[src/rtl/mcpu_pkg.sv]
// Shared types and constants for the MCPU writeback path.
// Register-file widths, write command encoding and FIFO entry layout.
package mcpu_pkg;

  localparam int WORD_SIZE        = 8;
  localparam int OPERAND_SIZE     = 4;
  localparam int REGISTERS_NUMBER = 16;

  localparam logic [1:0] WB_CMD_LOAD = 2'b00;

  typedef enum logic [1:0] {
    WB_IDLE,
    WB_ACTIVE,
    WB_STALL
  } wb_state_t;

  typedef struct packed {
    logic [OPERAND_SIZE-1:0] dest;
    logic [WORD_SIZE-1:0]    data;
  } wb_entry_t;

  // Indices beyond the register count map to no bit at all.
  function automatic logic [REGISTERS_NUMBER-1:0] dest_onehot(
    input logic [OPERAND_SIZE-1:0] d
  );
    dest_onehot = '0;
    for (int r = 0; r < REGISTERS_NUMBER; r++)
      if (int'(d) == r) dest_onehot[r] = 1'b1;
  endfunction

endpackage

[src/rtl/mcpu_writeback_unit_if.sv]
// Writeback unit bus: ALU/load offers, control, regfile write side.
// master = writeback unit, slave = producers / register file.
interface mcpu_writeback_unit_if;
  import mcpu_pkg::*;

  logic                        alu_valid;
  logic [OPERAND_SIZE-1:0]     alu_dest;
  logic [WORD_SIZE-1:0]        alu_result;
  logic                        alu_ready;
  logic                        mem_valid;
  logic [OPERAND_SIZE-1:0]     mem_dest;
  logic [WORD_SIZE-1:0]        mem_data;
  logic                        mem_ready;
  logic                        wb_hold;
  logic                        flush;
  logic [OPERAND_SIZE-1:0]     wb_op;
  logic [WORD_SIZE-1:0]        wb_data;
  logic [1:0]                  wb_cmd;
  logic                        wb_en;
  logic [REGISTERS_NUMBER-1:0] reg_busy;

  modport master (
    input  alu_valid, alu_dest, alu_result,
    input  mem_valid, mem_dest, mem_data,
    input  wb_hold, flush,
    output alu_ready, mem_ready,
    output wb_op, wb_data, wb_cmd, wb_en,
    output reg_busy
  );

  modport slave (
    output alu_valid, alu_dest, alu_result,
    output mem_valid, mem_dest, mem_data,
    output wb_hold, flush,
    input  alu_ready, mem_ready,
    input  wb_op, wb_data, wb_cmd, wb_en,
    input  reg_busy
  );

endinterface

[src/rtl/mcpu_wb_fifo.sv]
// In-order pending-write FIFO, up to two pushes and one pop per edge.
// Exposes per-slot valid/dest taps for the register busy map.
module mcpu_wb_fifo
  import mcpu_pkg::*;
#(
  parameter  int DEPTH = 4,
  localparam int PW    = $clog2(DEPTH),
  localparam int CW    = PW + 1
) (
  input  logic                              clk,
  input  logic                              rst_n,
  input  logic                              clear,
  input  logic                              push0,
  input  wb_entry_t                         din0,
  input  logic                              push1,
  input  wb_entry_t                         din1,
  input  logic                              pop,
  output wb_entry_t                         head,
  output logic [CW-1:0]                     count,
  output logic [DEPTH-1:0]                  ent_vld,
  output logic [DEPTH-1:0][OPERAND_SIZE-1:0] ent_dest
);

  wb_entry_t     mem_q [DEPTH];
  logic [PW-1:0] wr_q, rd_q, wr_p1;
  logic [CW-1:0] count_q;

  assign wr_p1 = wr_q + PW'(1);
  assign head  = mem_q[rd_q];
  assign count = count_q;

  always_ff @(posedge clk or negedge rst_n) begin
    if (!rst_n) begin
      wr_q    <= '0;
      rd_q    <= '0;
      count_q <= '0;
      for (int i = 0; i < DEPTH; i++)
        mem_q[i] <= '0;
    end else if (clear) begin
      wr_q    <= '0;
      rd_q    <= '0;
      count_q <= '0;
    end else begin
      if (push0) mem_q[wr_q]  <= din0;
      if (push1) mem_q[wr_p1] <= din1;
      wr_q    <= wr_q + PW'(push0) + PW'(push1);
      rd_q    <= rd_q + PW'(pop);
      count_q <= count_q + CW'(push0)
               + CW'(push1) - CW'(pop);
    end
  end

  for (genvar i = 0; i < DEPTH; i++) begin : g_tap
    logic [PW-1:0] off;
    assign off         = PW'(i) - rd_q;
    assign ent_vld[i]  = {1'b0, off} < count_q;
    assign ent_dest[i] = mem_q[i].dest;
  end

endmodule

[src/rtl/mcpu_writeback_unit.sv]
// MCPU writeback master: queues ALU/load results, one regfile write per cycle.
// Define WB_BYPASS_EN to let an entry skip the empty FIFO (1-cycle latency).
module mcpu_writeback_unit
  import mcpu_pkg::*;
#(
  parameter int FIFO_DEPTH = 4
) (
  input logic                  clk,
  input logic                  rst_n,
  mcpu_writeback_unit_if.master wb
);

  localparam int CW = $clog2(FIFO_DEPTH) + 1;

  wb_state_t state_q, state_d;
  wb_entry_t mem_ent, alu_ent, first_ent;
  wb_entry_t din0, head, out_q, load_ent;
  logic [CW-1:0] count, free;
  logic [FIFO_DEPTH-1:0] ent_vld;
  logic [FIFO_DEPTH-1:0][OPERAND_SIZE-1:0] ent_dest;
  logic mem_rdy, alu_rdy, acc_m, acc_a, any_acc;
  logic second_v, fifo_empty, can_issue;
  logic issue, byp, push0, push1, load, wb_en_q;
  logic [REGISTERS_NUMBER-1:0] busy;

  assign free       = CW'(FIFO_DEPTH) - count;
  assign fifo_empty = (count == '0);

  // Load data keeps priority on the last free slot.
  assign mem_rdy = !wb.flush && (free != '0);
  assign alu_rdy = !wb.flush
                && (free > CW'(1)
                 || (free != '0 && !wb.mem_valid));

  assign acc_m    = wb.mem_valid && mem_rdy;
  assign acc_a    = wb.alu_valid && alu_rdy;
  assign any_acc  = acc_m || acc_a;
  assign second_v = acc_m && acc_a;

  assign mem_ent   = '{dest: wb.mem_dest, data: wb.mem_data};
  assign alu_ent   = '{dest: wb.alu_dest, data: wb.alu_result};
  assign first_ent = acc_m ? mem_ent : alu_ent;

`ifdef WB_BYPASS_EN
  assign byp = any_acc && fifo_empty
            && !wb.wb_hold && !wb.flush;
`else
  assign byp = 1'b0;
`endif

  assign push0    = byp ? second_v : any_acc;
  assign din0     = byp ? alu_ent : first_ent;
  assign push1    = !byp && second_v;
  assign load     = issue || byp;
  assign load_ent = byp ? first_ent : head;

  mcpu_wb_fifo #(
    .DEPTH (FIFO_DEPTH)
  ) u_fifo (
    .clk      (clk),
    .rst_n    (rst_n),
    .clear    (wb.flush),
    .push0    (push0),
    .din0     (din0),
    .push1    (push1),
    .din1     (alu_ent),
    .pop      (issue),
    .head     (head),
    .count    (count),
    .ent_vld  (ent_vld),
    .ent_dest (ent_dest)
  );

  assign can_issue = !wb.flush && !wb.wb_hold
                  && !fifo_empty;

  always_ff @(posedge clk or negedge rst_n) begin
    if (!rst_n) state_q <= WB_IDLE;
    else        state_q <= state_d;
  end

  always_comb begin
    state_d = state_q;
    issue   = 1'b0;
    unique case (state_q)
      WB_IDLE: begin
        if (wb.wb_hold && !wb.flush)
          state_d = WB_STALL;
        else if (any_acc)
          state_d = WB_ACTIVE;
      end
      WB_ACTIVE: begin
        issue = can_issue;
        if (wb.wb_hold && !wb.flush)
          state_d = WB_STALL;
        else if (!any_acc
              && (wb.flush || count <= CW'(1)))
          state_d = WB_IDLE;
      end
      WB_STALL: begin
        issue = can_issue;
        if (wb.wb_hold && !wb.flush)
          state_d = WB_STALL;
        else if (!wb.flush
              && (any_acc || count > CW'(1)))
          state_d = WB_ACTIVE;
        else
          state_d = WB_IDLE;
      end
      default: state_d = WB_IDLE;
    endcase
  end

  // Output stage: an entry loaded here is committed and always strobes.
  always_ff @(posedge clk or negedge rst_n) begin
    if (!rst_n) begin
      out_q   <= '0;
      wb_en_q <= 1'b0;
    end else begin
      wb_en_q <= load;
      if (load) out_q <= load_ent;
    end
  end

  always_comb begin
    busy = '0;
    for (int i = 0; i < FIFO_DEPTH; i++)
      if (ent_vld[i])
        busy = busy | dest_onehot(ent_dest[i]);
    if (wb_en_q)
      busy = busy | dest_onehot(out_q.dest);
  end

  assign wb.alu_ready = alu_rdy;
  assign wb.mem_ready = mem_rdy;
  assign wb.wb_op     = out_q.dest;
  assign wb.wb_data   = out_q.data;
  assign wb.wb_cmd    = WB_CMD_LOAD;
  assign wb.wb_en     = wb_en_q;
  assign wb.reg_busy  = busy;

endmodule

[src/flat_wrapper.sv]
// flat-port wrapper written by rule: the top's interface ports become plain ports
module mcpu_writeback_unit_flat import mcpu_pkg::*;
#(
  parameter int FIFO_DEPTH = 4
)
  (clk, rst_n, wb_alu_valid, wb_alu_dest, wb_alu_result, wb_mem_valid, wb_mem_dest, wb_mem_data, wb_wb_hold, wb_flush, wb_alu_ready, wb_mem_ready, wb_wb_op, wb_wb_data, wb_wb_cmd, wb_wb_en, wb_reg_busy);
  mcpu_writeback_unit_if wb_i ();
  input logic clk;
  input logic rst_n;
  input wire logic [$bits(wb_i.alu_valid)-1:0] wb_alu_valid;
  input wire logic [$bits(wb_i.alu_dest)-1:0] wb_alu_dest;
  input wire logic [$bits(wb_i.alu_result)-1:0] wb_alu_result;
  input wire logic [$bits(wb_i.mem_valid)-1:0] wb_mem_valid;
  input wire logic [$bits(wb_i.mem_dest)-1:0] wb_mem_dest;
  input wire logic [$bits(wb_i.mem_data)-1:0] wb_mem_data;
  input wire logic [$bits(wb_i.wb_hold)-1:0] wb_wb_hold;
  input wire logic [$bits(wb_i.flush)-1:0] wb_flush;
  output wire logic [$bits(wb_i.alu_ready)-1:0] wb_alu_ready;
  output wire logic [$bits(wb_i.mem_ready)-1:0] wb_mem_ready;
  output wire logic [$bits(wb_i.wb_op)-1:0] wb_wb_op;
  output wire logic [$bits(wb_i.wb_data)-1:0] wb_wb_data;
  output wire logic [$bits(wb_i.wb_cmd)-1:0] wb_wb_cmd;
  output wire logic [$bits(wb_i.wb_en)-1:0] wb_wb_en;
  output wire logic [$bits(wb_i.reg_busy)-1:0] wb_reg_busy;
  assign wb_i.alu_valid = wb_alu_valid;
  assign wb_i.alu_dest = wb_alu_dest;
  assign wb_i.alu_result = wb_alu_result;
  assign wb_i.mem_valid = wb_mem_valid;
  assign wb_i.mem_dest = wb_mem_dest;
  assign wb_i.mem_data = wb_mem_data;
  assign wb_i.wb_hold = wb_wb_hold;
  assign wb_i.flush = wb_flush;
  assign wb_alu_ready = wb_i.alu_ready;
  assign wb_mem_ready = wb_i.mem_ready;
  assign wb_wb_op = wb_i.wb_op;
  assign wb_wb_data = wb_i.wb_data;
  assign wb_wb_cmd = wb_i.wb_cmd;
  assign wb_wb_en = wb_i.wb_en;
  assign wb_reg_busy = wb_i.reg_busy;
  mcpu_writeback_unit #(.FIFO_DEPTH(FIFO_DEPTH)) u_core (.clk(clk), .rst_n(rst_n), .wb(wb_i));
endmodule
[config.mk]
export PLATFORM = ihp-sg13g2
export DESIGN_NAME = mcpu_writeback_unit_flat
export DESIGN_NICKNAME = d
export VERILOG_FILES = /design/src/rtl/mcpu_pkg.sv /design/src/rtl/mcpu_writeback_unit_if.sv /design/src/rtl/mcpu_wb_fifo.sv /design/src/rtl/mcpu_writeback_unit.sv /design/src/flat_wrapper.sv
export SDC_FILE = /design/constraint.sdc
export NUM_CORES = 1
export LEC_CHECK = 0
export ABC_AREA = 0
export BUFFER_PORTS_ARGS = -buffer_cell sg13g2_buf_4
export CAP_MARGIN = 10
export CORE_UTILIZATION = 40
export CTS_BUF_LIST = sg13g2_buf_2 sg13g2_buf_4 sg13g2_buf_8
export DETAILED_ROUTE_END_ITERATION = 7
export PLACE_DENSITY = 0.59
export SLEW_MARGIN = 20
export SYNTH_ARGS = -nofsm -noshare
export SYNTH_HDL_FRONTEND = slang
export SYNTH_SLANG_ARGS = --single-unit
[constraint.sdc]
create_clock -name clk -period 1.68 [get_ports clk]
set_input_delay 0.168 -clock clk [delete_from_list [all_inputs] [get_ports clk]]
set_output_delay 0.168 -clock clk [all_outputs]
set_load 0.005 [all_outputs]
==> results.json, run 1 <==
{
  "yosys_warnings": 1,
  "hold_buffers": 0,
  "critPathKind": "register to output pin",
  "start_kind": "register",
  "clk_pin_slew_worst_paths_ns": 0.03,
  "r2r_start": "u_core.u_fifo.count[2]$_DFF_PN0_",
  "violations": "fanout limit",
  "finalPower_mw": 6.12,
  "ys_top_cells_by_area": "dfrbpq_1 (40%), mux2_1 (13%), nand3_1 (6.4%)",
  "tap_cells": 0,
  "place.gp.congestion": 0.489,
  "core_area_sq_mm": 0.0211,
  "drive_gt1_share_pct": 17.1,
  "antenna_cells": 0,
  "setup_ws_ns": 0.0772,
  "clock_path_buffers": 2,
  "layout.nets": 660,
  "maxCapViolCount": 0,
  "grt_pass1_vias": 4514,
  "dp_hpwl_microns": 15300,
  "r2r_setup_slack_ns": 0.18,
  "grt_usage_pct": 8.12,
  "hold_viol_final": 0,
  "crit_required_ns": 1.51,
  "via_per_inst": 6.96,
  "first_pass_iters": 4,
  "peakVddDrop_mv": 7.92,
  "tightest_slew_ns": 0.372,
  "antenna_found_initial": 0,
  "stdcell_area_sq_mm": 0.0101,
  "die_w_microns": 182,
  "synth_seq_cells": 70,
  "io_buffer_count": 60,
  "ys_seq_area_share_pct": 39.6,
  "synth_area_sq_mm": 0.00866,
  "synthDistinctLibCells": 34,
  "clock_latency_ns": 0.23,
  "fmax_mhz": 624,
  "maxSlewViolCount": 0,
  "yosys.area.top_type": "dfrbpq_1",
  "hold_slack_ns": 0.0910,
  "fin_util_pct": 47.7,
  "rows": 38,
  "synth_common_cells": "dfrbpq_1 (70), mux2_1 (62), nand3_1 (61)",
  "stdcell_count": 638,
  "post-route-period-util_pct": 95.4,
  "max-slew-margin-rel_pct": 85.2,
  "crit_arrival_ns": 1.43,
  "outcome": "complete, but fails checks",
  "fin_tns_setup_ns": 0,
  "wl_metal2_microns": 9990,
  "metal3_length_microns": 8950,
  "cts_tree": "built",
  "clock_sinks": 70,
  "io_pins": 63,
  "ant_nets": 0,
  "worst-path-max-fanout": 7,
  "startpoint": "u_core.u_fifo.rd_q[1]$_DFF_PN0_",
  "route.metal4.wl_microns": 818,
  "grt_max_degree": 17,
  "h-tree-depth": 4,
  "cts_buffers": 17,
  "p_per_area_mw_per_mm2": 607,
  "synth_most_common_cell": "dfrbpq_1",
  "drtIter0Drc": 336,
  "ys.flop_type": "dfrbpq_1",
  "skew_ns": 0.00810,
  "wirelength_microns": 19800,
  "die-area_sq_mm": 0.0332,
  "initial_core_util_pct": 41.0,
  "hold_class": "input pin to register",
  "routed-via-count": 4438,
  "setup_viol": 0,
  "wire_per_inst_microns": 31.0,
  "placed_cells": 605,
  "end_kind": "output pin",
  "postSynthAreaPerCell_sq_um": 16.5,
  "globalRouteOverflowTotal": 0,
  "dpl_cell_area_sq_mm": 0.00953,
  "root_buffer": "buf_8",
  "synthToLayoutAreaGrowth_pct": 16.3,
  "syn_inst": 525,
  "die_height_microns": 182,
  "grt_pass1_wl_microns": 31100,
  "layout_min_cycle_time_ns": 1.60,
  "synth.top_cell.area_share_pct": 39.6,
  "drc": 0,
  "drv_fanout": 1,
  "dpl_worst_slack_ns": 0.211,
  "leakage_nw": 752,
  "min_from": "wb_flush"
}
worst paths after layout:
path,to,cells after the start
worst max-delay path,wb_reg_busy[2],8
worst min-delay path,u_core.u_fifo.wr_q[0]$_DFF_PN0_,2
worst max register to register,u_core.u_fifo.mem_q[41]$_DFFE_PN0N_,7
worst min register to register,u_core.u_fifo.mem_q[27]$_DFFE_PN0N_,1
max in group asynchronous,u_core.u_fifo.mem_q[7]$_DFFE_PN0N_,3
min in group asynchronous,u_core.u_fifo.mem_q[4]$_DFFE_PN0N_,1
layout by cell type, fill, tap and decap left out, types with 10 or more instances in the layout:
cell / netlist / final
and2_1: 15 / 15
dfrbpq_1: 70 / 69
buf_2: 16 / 17
a221oi_1: 19 / 19
or2_1: 10 / 10
nand2_1: 40 / 40
o21ai_1: 43 / 43
inv_1: 5 / 14
buf_8: 5 / 17
mux2_1: 62 / 62
buf_4: 8 / 63
nand3_1: 61 / 61
nor2b_1: 23 / 23
nand2b_1: 19 / 19
nor2_1: 29 / 29
mux4_1: 12 / 12
buf_1: 18 / 52
what timing repair did:
| item | 4_1_cts | 5_1_grt |
|---|---|---|
| resized for setup | 0 | 8 |
| endpoints found under the setup margin | 6 | 16 |
| setup buffers | 1 | 5 |
| pin swaps | 1 | 5 |
layer usage:
| metal | up-vias | global-route usage [%] | share of wire, % |
|---|---|---|---|
| Metal5 | - | 0 | 0.010 |
| Metal4 | 2 | 0.122 | 4.1 |
| Metal3 | 158 | 13.3 | 45 |
| Metal2 | 2103 | 19.7 | 51 |
| Metal1 | 2175 | - | - |
cell type report:
| class | count | area, sq um |
|---|---|---|
| tie cells | 2 | 14.5 |
| inverters | 7 | 43.5 |
| clock inverters | 10 | 54.4 |
| multi-input cells | 400 | 4680 |
| repair buffers | 132 | 1450 |
| fillers | 1238 | 11000 |
| clock buffers | 17 | 401 |
| flip-flops and latches | 70 | 3430 |
worst max-delay path: stages (launching register included):
cell	delay (ns)
dfrbpq_1	0.23
buf_2	0.12
nor2b_1	0.04
o21ai_1	0.10
buf_2	0.13
a21oi_1	0.15
a221oi_1	0.19
nand3b_1	0.14
buf_4	0.11
flip-flops by register name, summed over array words and instances (netlist names):
name	count
u_core.u_fifo.mem_q	32
u_core.u_fifo.ent_dest	16
u_core.wb.wb_data	8
u_core.wb.wb_op	4
u_core.u_fifo.count	3
u_core.state_q	2
u_core.u_fifo.rd_q	2
u_core.u_fifo.wr_q	2
u_core.wb.wb_en	1
cells by family (layout without fill, tap and decap cells):
kind of cell,after synthesis,after routing,share of synthesized area [%]
simple gates,235,235,24.2
compound gates,86,86,10.7
mux,74,74,18.3
flops,70,70,39.6
buf+inv,54,166,6.37
xor+xnor,5,5,0.838
other cells,1,2,0.0838
where the power goes:
| group | switching [mW] | internal [mW] |
|---|---|---|
| clock | 0.474 | 0.753 |
| sequential | 0.380 | 3.09 |
| combinational | 0.609 | 0.812 |
| total | 1.46 | 4.65 |
Power figures use the tool's default switching activity.
==> inputs of run 2 (changes only) <==
Settings changed: CORE_MARGIN set to 20.
==> run 2 against run 1 <==
Clock-buffer cell count stayed put; clock skew hardly changed; global-route usage is 0.35 points lower; the run still ends with fanout limit unresolved; wire length is 1.7% higher; sequential share of layout area is 0.29 points lower; non-clock buffer count is 3 higher; critical endpoint is now wb_reg_busy[7]; core utilization is 0.41 points higher; final cell count is 0.47% higher.
==> results.json, run 2 (synthesis results as in run 1) <==
{
  "outcome": "complete, but fails checks",
  "violations": "fanout limit",
  "whs_path_depth": 2,
  "grt_usage_pct": 7.77,
  "grt_pass1_vias": 4476,
  "tap_cells": 0,
  "rows": 38,
  "critPathKind": "register to output pin",
  "peakVddDrop_mv": 5.46,
  "skew_ns": 0.00825,
  "post-route-period-util_pct": 94.9,
  "initial_core_util_pct": 41.0,
  "r2r_start": "u_core.u_fifo.count[2]$_DFF_PN0_",
  "setup_viol": 0,
  "clk_pin_slew_worst_paths_ns": 0.03,
  "io_buffer_count": 60,
  "h-tree-depth": 4,
  "fmax_mhz": 627,
  "crit_required_ns": 1.51,
  "globalRouteOverflowTotal": 0,
  "top_register": "u_core.u_fifo.mem_q",
  "placed_cells": 607,
  "grt_pass1_wl_microns": 30600,
  "core_area_sq_mm": 0.0211,
  "dp_hpwl_microns": 15500,
  "routed-via-count": 4400,
  "maxCapViolCount": 0,
  "largest_reg_flops": 32,
  "final_cell_mix": "dfrbpq_1 (69), buf_4 (64), mux2_1 (62), nand3_1 (61), buf_1 (55)",
  "first_pass_iters": 4,
  "crit_chain": "buf_2 > a21oi_1 > a221oi_1 > buf_2 > and3_2 > a221oi_1 > o21ai_1 > buf_4",
  "grt_max_degree": 17,
  "antenna_found_initial": 0,
  "dpl_cell_area_sq_mm": 0.00960,
  "grt_setup_unrepaired": "true",
  "layout_min_cycle_time_ns": 1.59,
  "stdcell_count": 641,
  "die-area_sq_mm": 0.0350,
  "start_kind": "register",
  "cts_tree": "built",
  "maxSlewViolCount": 0,
  "worst-path-max-fanout": 6,
  "via_per_inst": 6.86,
  "wirelength_microns": 20100,
  "place.gp.congestion": 0.498,
  "drive_gt1_share_pct": 17.3,
  "r2r_end": "u_core.u_fifo.mem_q[29]$_DFFE_PN0N_",
  "tightest_slew_ns": 0.388,
  "hold_slack_ns": 0.0888,
  "clock_path_buffers": 2,
  "hold_viol_final": 0,
  "cpMaxStageDelayCell": "dfrbpq_1",
  "whs_endpoint": "u_core.u_fifo.wr_q[0]$_DFF_PN0_",
  "drc": 0,
  "finalPower_mw": 6.13,
  "drv_fanout": 1,
  "root_buffer": "buf_8",
  "hold_buffers": 0,
  "layout_commonest_cell": "dfrbpq_1",
  "max-slew-margin-rel_pct": 84.5,
  "clock_sinks": 70,
  "antenna_cells": 0,
  "end_kind": "output pin",
  "io_pins": 63,
  "cts_buffers": 17,
  "leakage_nw": 748,
  "min_from": "wb_flush",
  "fin_util_pct": 48.2,
  "drtIter0Drc": 294,
  "synthToLayoutAreaGrowth_pct": 17.3,
  "die_height_microns": 187,
  "ant_nets": 0,
  "hold_class": "input pin to register",
  "r2r_setup_slack_ns": 0.21,
  "die_w_microns": 187,
  "n_fill_cell": 1240,
  "wire_per_inst_microns": 31.3,
  "stdcell_area_sq_mm": 0.0102,
  "slowest_delay_ns": 0.22,
  "p_per_area_mw_per_mm2": 603,
  "layout.nets": 663,
  "clock_latency_ns": 0.23,
  "worstRegToRegCells": 7,
  "crit_arrival_ns": 1.43
}
[run 2: cell count changes in the layout (fill, tap and decap cells not counted)]
cell     before  now
a21oi_1       8    7
a21oi_2       3    4
buf_1        52   55
buf_2        17   13
nor4_2        0    1
buf_8        17   20
nor4_1        6    5
buf_4        63   64
[run 2: worst max-delay path, delay by kind of cell, from the launching register on]
| kind | cells | cell delay, ns |
|---|---|---|
| AOI/OAI and AO/OA | 4 | 0.42 |
| buffers and inverters | 3 | 0.38 |
| DFF | 1 | 0.22 |
| and+or+nand+nor | 1 | 0.17 |
[run 2: what timing repair did]
| item | CTS | global route |
|---|---|---|
| setup buffers | 5 | 2 |
| endpoints found under the hold margin | 0 | 0 |
| pin swaps | 5 | 2 |
| gates resized for setup | 5 | 5 |
| gates cloned | 0 | 0 |
| endpoints found under the setup margin | 12 | 29 |
[run 2: final cells by class]
type / count / area (sq um) / area share, %
clock inverters: 10 / 54.4 / 0.536
tie cells: 2 / 14.5 / 0.143
multi-input cells: 400 / 4700 / 46.3
inverters: 7 / 43.5 / 0.429
repair buffers: 135 / 1520 / 14.9
flip-flops and latches: 70 / 3430 / 33.8
clock buffers: 17 / 401 / 3.95
[run 2: stage by stage]
step	setup WS [ns]	TNS (ns)
after detailed placement	0.0490	0
final	0.0858	0
after CTS	0.00842	0
after floorplan	0.435	0
after global placement	0.104	0
after global routing	-0.0383	-0.0428
[run 2: layer usage]
layer / GRT usage (%) / wire (microns)
Metal2: 19.0 / 10300
Metal3: 12.4 / 8920
Metal5: 0 / 43
Metal4: 0.337 / 841
[run 2: worst max-delay path by stage]
stage,from,to,slack [ns],cells past startpoint
after floorplan,u_core.u_fifo.count[0]$_DFF_PN0_,u_core.u_fifo.ent_dest[14]$_DFFE_PN0N_,0.44,7
after global placement,u_core.u_fifo.count[1]$_DFF_PN0_,u_core.u_fifo.rd_q[1]$_DFF_PN0_,0.10,8
after detailed placement,u_core.u_fifo.count[1]$_DFF_PN0_,u_core.u_fifo.count[1]$_DFF_PN0_,0.05,8
after CTS,u_core.u_fifo.count[2]$_DFF_PN0_,wb_reg_busy[7],0.008,6
after global routing,u_core.u_fifo.count[2]$_DFF_PN0_,wb_reg_busy[7],-0.04,8
final,u_core.u_fifo.rd_q[1]$_DFF_PN0_,wb_reg_busy[7],0.09,8
[run 2: power by group]
| group | switching (mW) | total, mW | internal (mW) |
|---|---|---|---|
| Clock | 0.478 | 1.23 | 0.753 |
| Sequential | 0.374 | 3.46 | 3.09 |
| Combinational | 0.615 | 1.44 | 0.822 |
==> inputs of run 3 (changes only) <==
Settings changed: CTS_CLUSTER_SIZE set to 4, PLACE_DENSITY 0.59 to 0.57.
==> run 3 against run 2 <==
The flow still finishes with violations (fanout limit); combinational power is essentially flat; sequential cell count did not move; first-iteration DRC count fell by 23%; sequential power barely moved; global-route usage hardly changed; worst setup slack better by 0.0032 ns; critical path depth down 1; clock power about the same; maximum frequency rose by 0.20%; non-clock buffer count down 6; die area is the same; largest cell class unchanged.
==> results.json, run 3 (synthesis results as in run 1) <==
{
  "layout_min_cycle_time_ns": 1.59,
  "grt_max_degree": 17,
  "max-slew-margin-rel_pct": 82.1,
  "grt_pass1_vias": 4463,
  "skew_ns": 0.00466,
  "drc": 0,
  "root_buffer": "buf_8",
  "ant_nets": 0,
  "grt_setup_unrepaired": "false",
  "power.internal_mw": 4.66,
  "drv_fanout": 1,
  "slowest_delay_ns": 0.29,
  "dpl_cell_area_sq_mm": 0.00961,
  "r2r_start": "u_core.u_fifo.count[0]$_DFF_PN0_",
  "worst-path-max-fanout": 7,
  "leakage_nw": 753,
  "synthToLayoutAreaGrowth_pct": 16.9,
  "setup_viol": 0,
  "power_frac_comb_pct": 23.1,
  "die-area_sq_mm": 0.0350,
  "die_w_microns": 187,
  "io_buffer_count": 60,
  "rows": 38,
  "min_from": "wb_flush",
  "violations": "fanout limit",
  "hold_buffers": 0,
  "metal3_length_microns": 9150,
  "antenna_found_initial": 0,
  "antenna_cells": 0,
  "whs_endpoint": "u_core.u_fifo.wr_q[0]$_DFF_PN0_",
  "crit_required_ns": 1.78,
  "start_kind": "register",
  "tap_cells": 0,
  "startpoint": "u_core.u_fifo.count[0]$_DFF_PN0_",
  "die_height_microns": 187,
  "r2r_setup_slack_ns": 0.09,
  "wirelength_microns": 19900,
  "crit_chain": "buf_1 > nor2b_2 > nor2_2 > a221oi_1 > buf_1 > mux2_1 > mux2_1",
  "routed-via-count": 4311,
  "cts_tree": "built",
  "cts_buffers": 17,
  "layout_commonest_cell": "dfrbpq_1",
  "hold_class": "input pin to register",
  "dp_hpwl_microns": 15600,
  "clock_latency_ns": 0.22,
  "maxCapViolCount": 0,
  "drive_gt1_share_pct": 16.5,
  "grt_pass1_wl_microns": 30700,
  "core_area_sq_mm": 0.0211,
  "crit_arrival_ns": 1.69,
  "grt_usage_pct": 7.79,
  "p_sw_share_pct": 23.9,
  "io_pins": 63,
  "seq_power_share_pct": 56.6,
  "clock_sinks": 70,
  "largest_reg_flops": 32,
  "power_switching_mw": 1.46,
  "h-tree-depth": 4,
  "end_kind": "register",
  "critPathKind": "register to register",
  "r2r_end": "u_core.u_fifo.mem_q[1]$_DFFE_PN0N_",
  "whs_path_depth": 2,
  "place.gp.congestion": 0.496,
  "wl_metal2_microns": 10300,
  "route.metal4.wl_microns": 496,
  "post-route-period-util_pct": 94.7,
  "via_per_inst": 6.79,
  "stdcell_area_sq_mm": 0.0101,
  "hold_viol_final": 0,
  "peakVddDrop_mv": 4.57,
  "fmax_mhz": 629,
  "worstRegToRegCells": 7,
  "wire_per_inst_microns": 31.4,
  "tightest_slew_ns": 0.450,
  "maxSlewViolCount": 0,
  "top_layer_used": "Metal4",
  "clk_pin_slew_worst_paths_ns": 0.03,
  "initial_core_util_pct": 41.0,
  "drtIter0Drc": 225,
  "p_per_area_mw_per_mm2": 605,
  "layout.nets": 657,
  "cpMaxStageDelayCell": "a221oi_1",
  "first_pass_iters": 6,
  "finalPower_mw": 6.12,
  "final_cell_mix": "dfrbpq_1 (67), mux2_1 (62), buf_4 (62), nand3_1 (61), buf_1 (52)",
  "outcome": "complete, but fails checks",
  "clkPwrFrac_pct": 20.3,
  "top_register": "u_core.u_fifo.mem_q",
  "clock_path_buffers": 2,
  "globalRouteOverflowTotal": 0
}
==> run 3: per-layer routing <==
metal   global-route usage, %  vias up
Metal3                   12.8       87
Metal2                   19.0     2055
Metal4                 0.0908        0
Metal1                      -     2169
Metal5                      0        -
==> run 3: timing repair <==
action | 4_1_cts | 5_1_grt
resized for setup | 0 | 4
pin swaps | 2 | 2
setup buffers | 2 | 2
endpoints found under the setup margin | 5 | 18
==> run 3: worst max path at each step <==
stage | endpoint | slack [ns] | cells after the start
2_1_floorplan | u_core.u_fifo.ent_dest[14]$_DFFE_PN0N_ | 0.44 | 7
3_3_place_gp | u_core.u_fifo.ent_dest[14]$_DFFE_PN0N_ | 0.20 | 7
3_5_place_dp | u_core.u_fifo.mem_q[3]$_DFFE_PN0N_ | 0.13 | 7
4_1_cts | wb_reg_busy[9] | -0.02 | 7
5_1_grt | u_core.u_fifo.mem_q[40]$_DFFE_PN0N_ | 0.0008 | 8
6_report | u_core.u_fifo.mem_q[1]$_DFFE_PN0N_ | 0.09 | 7
==> run 3: layout make-up <==
class / count / area, sq um
sequential: 70 / 3430
timing repair buffer: 129 / 1500
fill: 1230 / 11000
tie: 2 / 14.5
inverter: 7 / 43.5
clock buffer: 17 / 401
multi-input combinational: 400 / 4670
clock inverter: 10 / 54.4
==> run 3: power groups by stage <==
stage / clock network (mW) / logic, mW / registers (mW)
finish: 1.24 / 1.41 / 3.46
global placement: 0 / 1.39 / 3.47
floorplan: 0 / 1.02 / 3.27
detailed placement: 0 / 1.41 / 3.48
global route: 1.33 / 1.56 / 3.53
CTS: 1.26 / 1.42 / 3.46
==> run 3: per-stage QoR <==
step | cells | TNS [ns] | hold slack [ns] | worst slack [ns] | utilization [%]
after detailed placement | 604 | 0 | 0.311 | 0.127 | 45.5
after CTS | 633 | -0.0218 | 0.0769 | -0.0218 | 47.9
after floorplan | 526 | 0 | 0.255 | 0.435 | -
after global placement | 604 | 0 | 0.308 | 0.195 | 45.5
after global routing | 635 | 0 | 0.0760 | 0.000766 | 48.0
final | 635 | 0 | 0.0912 | 0.0890 | 48.0
==> run 3: critical path: cells and delay by family (launching register included) <==
| family | cells | cell delay, ns |
|---|---|---|
| compound gates | 1 | 0.29 |
| mux | 2 | 0.32 |
| flops | 1 | 0.24 |
| buf+inv | 2 | 0.40 |
| simple gates | 2 | 0.23 |
